[src/rtl/fifo_mem_pkg.sv]
// fifo_mem_pkg: shared sizing helpers and the output-buffer state type for
// the fifo_mem_ctrl slice.
//   MEM_WORDS(depth) : number of words in a sync_mem of address width depth
//   CNT_W(depth)     : width of the total-occupancy count (memory + 2)
//   buf_state_t      : output-buffer occupancy, doubles as its FSM state
package fifo_mem_pkg;

    function automatic int MEM_WORDS(input int depth);
        return 1 << depth;
    endfunction

    function automatic int CNT_W(input int depth);
        return depth + 2;
    endfunction

    // Encoding equals the number of held words, so it can be used as a count.
    typedef enum logic [1:0] {
        EMPTY = 2'd0,
        ONE   = 2'd1,
        TWO   = 2'd2
    } buf_state_t;

endpackage

[src/rtl/fifo_out_buf.sv]
// fifo_out_buf: 2-entry FIFO-ordered output buffer that absorbs the one-cycle
// read latency of sync_mem.
// Ports:
//   clock, resetN : clock and asynchronous active-low reset
//   capture       : write captureData to the tail this edge
//   captureData   : word returning from memory
//   pop           : advance the head this edge (ignored when empty)
//   headValid     : head word present
//   headData      : head word (0 after reset)
//   occupancy     : FSM state, equal to number of words held
module fifo_out_buf
    import fifo_mem_pkg::*;
#(
    parameter int WIDTH = 4
) (
    input  logic             clock,
    input  logic             resetN,
    input  logic             capture,
    input  logic [WIDTH-1:0] captureData,
    input  logic             pop,
    output logic             headValid,
    output logic [WIDTH-1:0] headData,
    output buf_state_t       occupancy
);

    logic [WIDTH-1:0] tailData;

    assign headValid = (occupancy != EMPTY);

    // The controller never captures into a full buffer without a pop in the
    // same cycle, so TWO only has to handle the pop cases.
    always_ff @(posedge clock or negedge resetN) begin
        if (!resetN) begin
            occupancy <= EMPTY;
            headData  <= '0;
            tailData  <= '0;
        end else begin
            case (occupancy)
                EMPTY: begin
                    if (capture) begin
                        headData  <= captureData;
                        occupancy <= ONE;
                    end
                end
                ONE: begin
                    if (capture && pop) begin
                        headData <= captureData;
                    end else if (capture) begin
                        tailData  <= captureData;
                        occupancy <= TWO;
                    end else if (pop) begin
                        occupancy <= EMPTY;
                    end
                end
                TWO: begin
                    if (pop) begin
                        headData <= tailData;
                        if (capture) tailData  <= captureData;
                        else         occupancy <= ONE;
                    end
                end
                default: occupancy <= EMPTY;
            endcase
        end
    end

endmodule

[src/rtl/fifo_mem_ctrl.sv]
// fifo_mem_ctrl: first-word-fall-through valid/ready FIFO built on sync_mem.
// Port 0 of the memory is write-only, port 1 read-only. A 2-entry output
// buffer hides the 1-cycle read latency, giving one word per cycle.
// Optional feature: define FIFO_ALMOST_FULL_EN to add the registered
// almostFull output (memCount >= ALMOST_FULL_LVL).
// Ports:
//   clock, resetN              : clock, asynchronous active-low reset
//   pushValid/pushReady/pushData : upstream stream
//   popValid/popReady/popData    : downstream stream (head word)
//   count                      : total words held (memory + in flight + buffer)
//   memWriteEnable0/memWriteData0/memAddress0 : sync_mem write port
//   memWriteEnable1/memWriteData1/memAddress1 : sync_mem read port controls
//   memReadData1               : sync_mem registered read data
//   almostFull                 : (FIFO_ALMOST_FULL_EN only)
// Handshake: a word moves on a rising edge where valid and ready are both
// high; valid never depends on ready, and ready is low throughout reset.
module fifo_mem_ctrl
    import fifo_mem_pkg::*;
#(
    parameter int DEPTH           = 4,
    parameter int WIDTH           = 4,
    parameter int ALMOST_FULL_LVL = 2**DEPTH - 2
) (
    input  logic                      clock,
    input  logic                      resetN,
    input  logic                      pushValid,
    output logic                      pushReady,
    input  logic [WIDTH-1:0]          pushData,
    output logic                      popValid,
    input  logic                      popReady,
    output logic [WIDTH-1:0]          popData,
    output logic [CNT_W(DEPTH)-1:0]   count,
    output logic                      memWriteEnable0,
    output logic [WIDTH-1:0]          memWriteData0,
    output logic [DEPTH-1:0]          memAddress0,
    output logic                      memWriteEnable1,
    output logic [WIDTH-1:0]          memWriteData1,
    output logic [DEPTH-1:0]          memAddress1,
    input  logic [WIDTH-1:0]          memReadData1
`ifdef FIFO_ALMOST_FULL_EN
    ,
    output logic                      almostFull
`endif
);

    localparam int CW = CNT_W(DEPTH);
    localparam logic [DEPTH:0] MEM_FULL = (DEPTH+1)'(MEM_WORDS(DEPTH));

    logic [DEPTH-1:0] wrPtr;
    logic [DEPTH-1:0] rdPtr;
    logic [DEPTH:0]   memCount;      // one extra bit separates full from empty
    logic             inFlight;      // a read issued last cycle returns now
    logic             outOfReset;    // holds pushReady low until the first edge after reset
    buf_state_t       bufState;
    logic [1:0]       outCount;
    logic             pushFire;
    logic             popFire;
    logic             issue;
    logic [2:0]       slotsUsed;
    logic [DEPTH:0]   memCountNext;
    logic [1:0]       outCountNext;

    assign outCount  = bufState;
    assign pushReady = outOfReset && (memCount != MEM_FULL);
    assign pushFire  = pushValid && pushReady;
    assign popFire   = popValid && popReady;

    // Buffer slots already committed, crediting a pop happening this cycle,
    // so a full buffer being popped still issues and streaming has no bubble.
    assign slotsUsed = {1'b0, outCount} + {2'b0, inFlight} - {2'b0, popFire};
    assign issue     = (memCount != '0) && (slotsUsed < 3'd2);

    assign memCountNext = memCount + (DEPTH+1)'(pushFire) - (DEPTH+1)'(issue);
    assign outCountNext = outCount + {1'b0, inFlight} - {1'b0, popFire};

    assign memWriteEnable0 = pushFire;
    assign memAddress0     = wrPtr;
    assign memWriteData0   = pushData;
    assign memWriteEnable1 = 1'b0;
    assign memWriteData1   = '0;
    assign memAddress1     = rdPtr;

    always_ff @(posedge clock or negedge resetN) begin
        if (!resetN) begin
            wrPtr      <= '0;
            rdPtr      <= '0;
            memCount   <= '0;
            inFlight   <= 1'b0;
            outOfReset <= 1'b0;
            count      <= '0;
        end else begin
            outOfReset <= 1'b1;
            if (pushFire) wrPtr <= wrPtr + 1'b1;
            if (issue)    rdPtr <= rdPtr + 1'b1;
            memCount <= memCountNext;
            inFlight <= issue;
            count    <= CW'(memCountNext) + CW'(issue) + CW'(outCountNext);
        end
    end

`ifdef FIFO_ALMOST_FULL_EN
    // Registered from the current memCount: rises the edge after the
    // threshold is reached.
    always_ff @(posedge clock or negedge resetN) begin
        if (!resetN) almostFull <= 1'b0;
        else         almostFull <= (memCount >= (DEPTH+1)'(ALMOST_FULL_LVL));
    end
`endif

    fifo_out_buf #(
        .WIDTH (WIDTH)
    ) u_out_buf (
        .clock       (clock),
        .resetN      (resetN),
        .capture     (inFlight),
        .captureData (memReadData1),
        .pop         (popFire),
        .headValid   (popValid),
        .headData    (popData),
        .occupancy   (bufState)
    );

endmodule

[config.mk]
export PLATFORM = ihp-sg13g2
export DESIGN_NAME = fifo_mem_ctrl
export DESIGN_NICKNAME = d
export VERILOG_FILES = /design/src/rtl/fifo_mem_pkg.sv /design/src/rtl/fifo_out_buf.sv /design/src/rtl/fifo_mem_ctrl.sv
export SDC_FILE = /design/constraint.sdc
export NUM_CORES = 1
export LEC_CHECK = 0
export BUFFER_PORTS_ARGS = -buffer_cell sg13g2_buf_4
export CAP_MARGIN = 20
export CORE_AREA = 25 25 97 100
export CTS_BUF_LIST = sg13g2_buf_4 sg13g2_buf_8
export DETAILED_ROUTE_END_ITERATION = 7
export DIE_AREA = 0 0 122 125
export PLACE_DENSITY = 0.95
export SETUP_SLACK_MARGIN = 0.4
export SLEW_MARGIN = 20
export SYNTH_ARGS = -nofsm -noshare
export SYNTH_HDL_FRONTEND = slang
export SYNTH_SLANG_ARGS = --single-unit
export TNS_END_PERCENT = 10
[constraint.sdc]
create_clock -name clock -period 3.3 [get_ports clock]
set_input_delay 0.66 -clock clock [delete_from_list [all_inputs] [get_ports clock]]
set_output_delay 0.66 -clock clock [all_outputs]
set_load 0.02 [all_outputs]
==> results of run 1 <==
## layout by cell type, fill, tap and decap left out, drive strengths merged
cell type,instances
a21o,2
mux2,16
xnor2,14
o21ai,6
tielo,5
nand2b,6
a22oi,2
a21oi,10
nand3,4
and2,7
nand4,5
inv,7
nor2,8
nand2,10
buf,44
and3,1
dfrbpq,31
tiehi,1
a221oi,2
nand3b,1
xor2,6
nor2b,3
or2,2
nor3,4
nor4,1
## sequential cells by signal, summed over array words and instances, names as in the netlist
| register | cells |
|---|---|
| count | 6 |
| inFlight | 1 |
| memAddress0 | 4 |
| memAddress1 | 4 |
| memCount | 5 |
| outOfReset | 1 |
| u_out_buf.headData | 4 |
| u_out_buf.occupancy | 2 |
| u_out_buf.tailData | 4 |
## cell type report
class / instances / area, um^2
Multi-Input combinational cell: 110 / 1280
Fill cell: 233 / 1670
Timing Repair Buffer: 35 / 457
Inverter: 6 / 32.7
Tie cell: 6 / 43.5
Sequential cell: 31 / 1520
Clock buffer: 9 / 131
Clock inverter: 1 / 5.44
## power by group through the flow
stage	Clock [mW]	Sequential [mW]	Combinational, mW
global placement	0	0.880	0.665
CTS	0.193	0.883	0.691
detailed placement	0	0.889	0.686
global route	0.208	0.901	0.754
finish	0.187	0.883	0.682
floorplan	0	0.924	0.420
## Yosys cell counts, types with 4 or more instances
library cell,count
dfrbpq_1,31
mux2_1,16
xnor2_1,14
a21oi_1,10
buf_1,10
nand2_1,10
nor2_1,8
and2_1,6
inv_1,6
nand2b_1,6
o21ai_1,6
xor2_1,6
nand4_1,5
nand3_1,4
## logic make-up after synthesis
kind of cell	synth area share [%]
buf+inv	4.86
other cells	0.492
compound gates	7.50
xor+xnor	9.83
mux	9.83
flops	51.4
simple gates	16.0
## metal layers
layer / vias to the layer above / share of wire, % / wire, um
Metal1: 634 / - / -
Metal2: 557 / 53 / 2680
Metal3: 48 / 42 / 2100
Metal4: 0 / 4.8 / 239
Metal5: - / 0 / 0
## final timing paths
kind,start,to,slack (ns)
worst min register to register,memAddress0[3],memAddress0[3],0.28
worst max register to register,u_out_buf.occupancy[1],count[3],1.65
max in group asynchronous,resetN,u_out_buf.headData[1],2.14
worst max-delay path,pushValid,memWriteEnable0,1.22
worst min-delay path,memAddress0[3],memAddress0[3],0.28
min in group asynchronous,resetN,outOfReset,0.63
## stage by stage
step	worst slack [ns]	std cells	hold WS, ns
finish	1.22	198	0.282
global route	1.16	198	0.294
CTS	1.23	198	0.287
detailed placement	1.24	188	0.275
global placement	1.29	188	0.272
floorplan	1.47	165	0.299
==> run summary, run 1 <==
Top-area cell type share of the netlist area: 51.4%
Synth Flop Type: dfrbpq_1
Die Area: 15,300 um^2
Longest Clk Path Bufs: 2
FMAX: 0.480 GHz
Post-DR vias/cell: 6.26
GR Util Metal2: 13.3%
Max-fanout violation count: 0
Worst Hold Depth: 1
Clock share of power: 10.7%
CP max stage delay: 0.34 ns
Core area: 5140 um^2
Metal4 Use GR: 0.151%
Worst min-delay path category: reg2reg
Num CTS Buffers: 9
Reg power frac: 50.4%
Yosys warnings: 1
Initial core utilization: 57.5%
Status: finished, final reports clean
Power density cells: 506 nW/um^2
DPL Wire Length: 3960 um
Num tapcells: 0
Post-DR wirelength/cell: 25.4 um
Setup Buffers After CTS: 0
Clk_skew: 0.00648 ns
Final hold viol count: 0
Power, Total: 1.75 mW
Cells after Synth: 161
Layout Utilization: 67.4%
Post-synth top area cell: dfrbpq_1
Max FO, Critical Path: 7
Number of diodes: 0
R2R cell count: 9
Initial antenna violation count: 0
Die span in y: 125 um
Synthesized flop and latch total: 31
Hold-fix buffers at CTS: 0
Leakage: 131 nW
CP Depth: 4
Internal: 1.23 mW
WL final: 5020 um
P&R area growth vs syn: 17.3%
Pin count of the biggest net entering global routing: 9
Number of buffers and inverters on the critical path: 2
GRT Total Usage: 5.05%
Synthesized area: 2950 um^2
1st-iter DRT viols: 79
Rows: 19
Final Critical Period: 2.08 ns
Final setup violation count: 0
Clk pin slew, worst setup/hold paths: 0.03 ns
Period Utilization, post-route: 63.1%
Max-Cap Viols: 0
Die Wd: 122 um
Worst slew pin tran: 0.360 ns
TritonCTS clock tree: done
CP Data Required Time: 2.64 ns
Crit Path Category: in2out
CP top delay family: compound AO/OA/AOI/OAI gates
Sw Share: 29.6%
Nets: 211
Most frequent CP cell: buf_4
Routed vias: 1,239
Post-DRT Antenna Nets: 0
First-pass GRT wire length: 8320 um
Unrepaired setup endpoints after global routing: no
Vias in the first global route: 1,269
CP startpoint kind: primary input
P_sw: 0.518 mW
# DRC: 0
Most area-consuming cells after synthesis: dfrbpq_1 51%, mux2_1 9.8%, xnor2_1 6.9%
Share of layout cells above drive strength 1: 20.2%
TNS Setup: 0 ns
Worst Path Arrival: 1.42 ns
I/O pin count: 42
Port buffer count: 28
Slew Limit Fails: 0
Post-DP Area: 3330 um^2
Metal3 usage in global routing: 7.33%
Register area share after synthesis: 51.4%
Fin area: 3460 um^2
Worst slew margin: 85.7%
Htree depth: 3
VDD IR max: 3.25 mV
Post-CTS Resized: 0
CP max stage cell: a21oi_1
Clock sink total: 31
Critical Path End Type: output pin
Root Buffer: buf_4
Worst-skew pair later-pin latency: 0.22 ns
Combinational power share: 38.9%
Gr ovfl total: 0
Mean Syn Cell Area: 18.3 um^2
Worst path cell trace: buf_4 > nand2_1 > a21oi_1 > buf_4
Post-synth cell types: 29
Layer with the highest usage: Metal2
Router iterations before antenna repair: 4
Gp weighted congestion: 0.502
(Power assumes the default switching activity.)
==> run 2, diff against run 1 <==
--- a/config.mk
+++ b/config.mk
@@ -7,11 +7,11 @@
 export LEC_CHECK = 0
 export BUFFER_PORTS_ARGS = -buffer_cell sg13g2_buf_4
 export CAP_MARGIN = 20
-export CORE_AREA = 25 25 97 100
+export CORE_AREA = 25 25 100 103
 export CTS_BUF_LIST = sg13g2_buf_4 sg13g2_buf_8
 export DETAILED_ROUTE_END_ITERATION = 7
-export DIE_AREA = 0 0 122 125
-export PLACE_DENSITY = 0.95
+export DIE_AREA = 0 0 125 128
+export PLACE_DENSITY = 0.91
 export SETUP_SLACK_MARGIN = 0.4
 export SLEW_MARGIN = 20
 export SYNTH_ARGS = -nofsm -noshare
==> constraint.sdc (replaced) <==
create_clock -name clock -period 2 [get_ports clock]
set_input_delay 0.4 -clock clock [delete_from_list [all_inputs] [get_ports clock]]
set_output_delay 0.4 -clock clock [all_outputs]
set_load 0.02 [all_outputs]
==> run 2 against run 1 <==
- global-route usage fell by 0.39 points
- clock-buffer cell count unchanged
- sequential power is 65% higher
- power grew 71%
- cell count grew 9.6%
- worst hold slack about the same
- setup slack got worse by 0.80 ns
- via count up 4.3%
- clock power rose by 65%
- routed wire length is 8.1% higher
- first-iteration DRC count up 7.6%
- highest routed layer is now Metal5
==> run summary, run 2 (synthesis results as in run 1) <==
Setup WS post-layout: 0.419 ns (-0.799 ns)
WL final: 5430 um (+8.1%)
Port buffer count: 28 (unchanged)
Max FO, Critical Path: 6 (-1)
Routed vias: 1,292 (+4.3%)
CP startpoint kind: primary input
Clock sink total: 31 (unchanged)
Worst min-delay path category: reg2reg
Worst Path Arrival: 1.68 ns (+0.26 ns)
Top flop regs: count: 6 flops, memCount: 5 flops
Initial antenna violation count: 0 (unchanged)
Pin count of the biggest net entering global routing: 9 (unchanged)
Post-DR wirelength/cell: 25.0 um (-1.3%)
Num tapcells: 0 (unchanged)
Worst-skew pair later-pin latency: 0.22 ns (about the same)
Root Buffer: buf_4
Max-fanout violation count: 0 (unchanged)
# DRC: 0 (unchanged)
Routed length on Metal2: 3080 um (+15%)
Leakage: 149 nW (+14%)
Pre-CTS WS: 0.213 ns (-1.02 ns)
Metal4 Routed Length: 272 um (+14%)
Initial core utilization: 52.5% (-5.0 points)
Period Utilization, post-route: 79.0%
CP Data Required Time: 2.10 ns (-0.54 ns)
Share of layout cells above drive strength 1: 22.6% (+2.4 points)
Most common cell after layout, fill and taps aside: buf_4
Number of diodes: 0 (unchanged)
Commonest cells after routing, fill and taps aside: 37 x buf_4, 29 x dfrbpq_1, 25 x buf_1
GRT Total Usage: 4.66% (-0.39 points)
Critical Path End Type: register
Nets: 230 (+9.0%)
Slew Limit Fails: 0 (unchanged)
Max-Cap Viols: 0 (unchanged)
Worst slew margin: 89.1% (+3.4 points)
TritonCTS clock tree: done
Clk pin slew, worst setup/hold paths: 0.04 ns (about the same)
Largest register FFs: 6 (unchanged)
Die Wd: 125 um (+2.5%)
Core area: 5620 um^2 (+9.5%)
Gr ovfl total: 0 (unchanged)
Crit Path Category: in2reg
Power density cells: 823 nW/um^2 (+63%)
Status: finished, final reports clean
Longest Clk Path Bufs: 2 (unchanged)
Die span in y: 128 um (+2.4%)
Post-DR vias/cell: 5.95 (-4.9%)
Worst slew pin tran: 0.273 ns (-0.0864 ns)
Final setup violation count: 0 (unchanged)
Power, Total: 3.00 mW (+71%)
FMAX: 0.633 GHz
Router iterations before antenna repair: 4 (unchanged)
TNS Setup: 0 ns (unchanged)
Top reg by flops: count
Final hold viol count: 0 (unchanged)
Final Critical Period: 1.58 ns
P&R area growth vs syn: 23.7%
Vias in the first global route: 1,169 (-7.9%)
Metal3 routed WL: 2070 um (-1.6%)
First-pass GRT wire length: 7890 um (-5.2%)
Die Area: 16,000 um^2 (+4.9%)
Post-DRT Antenna Nets: 0 (unchanged)
Gp weighted congestion: 0.497 (-1.0%)
Clk_skew: 0.00224 ns (-0.00424 ns)
Rows: 20 (+1)
I/O pin count: 42 (unchanged)
Unrepaired setup endpoints after global routing: yes
1st-iter DRT viols: 85 (+7.6%)
Num CTS Buffers: 9 (unchanged)
VDD IR max: 6.12 mV (+88%)
Htree depth: 3 (unchanged)
DPL Wire Length: 3930 um (-0.58%)
run 2: worst max-delay path: stages:
cell      delay, ns
buf_4          0.08
nor2b_1        0.19
nand2b_2       0.18
nand4_1        0.12
a221oi_1       0.24
nand2b_1       0.12
o21ai_1        0.10
or2_1          0.16
xnor2_1        0.10
run 2: path summary, 6_finish.rpt:
path | startpoint | endpoint | slack [ns] | cells after the start
hold / removal | memAddress1[3] | memAddress1[3] | 0.28 | 1
hold reg to reg | memAddress1[3] | memAddress1[3] | 0.28 | 1
min in group asynchronous | resetN | count[4] | 0.39 | 1
setup / recovery | popReady | count[3] | 0.42 | 9
max in group asynchronous | resetN | outOfReset | 1.33 | 2
setup reg to reg | inFlight | count[3] | 0.44 | 8
run 2: layout make-up:
class	instances	area, um^2
Clock inverter	1	5.44
Timing Repair Buffer	54	611
Inverter	6	34.5
Tie cell	6	43.5
Clock buffer	9	131
Sequential cell	31	1520
Fill cell	279	1970
Multi-Input combinational cell	110	1300
run 2: routing by layer:
layer	up-vias	GRT usage (%)	part of all wire (%)
Metal5	-	0	0.15
Metal2	569	13.1	57
Metal1	671	-	-
Metal4	2	0	5.0
Metal3	50	6.40	38
run 2: through the flow:
step	area [um^2]	instances	hold slack, ns	util, %
detailed placement	3330	189	0.278	59.3
CTS	3500	202	0.289	62.2
global route	3650	217	0.307	64.9
finish	3650	217	0.282	64.9
floorplan	2980	165	0.299	-
global placement	3330	189	0.274	59.3
run 2: repair_timing:
action,in CTS,in global routing
setup endpoints to repair,2,8
gates resized for setup,1,9
hold buffers,0,0
pin swaps,1,10
setup buffers,3,15
cloned,0,0
run 2: report_power, final:
group          switching, mW  internal (mW)
logic                  0.582          0.647
clock network          0.143          0.166
registers              0.170           1.29
total                  0.896           2.11
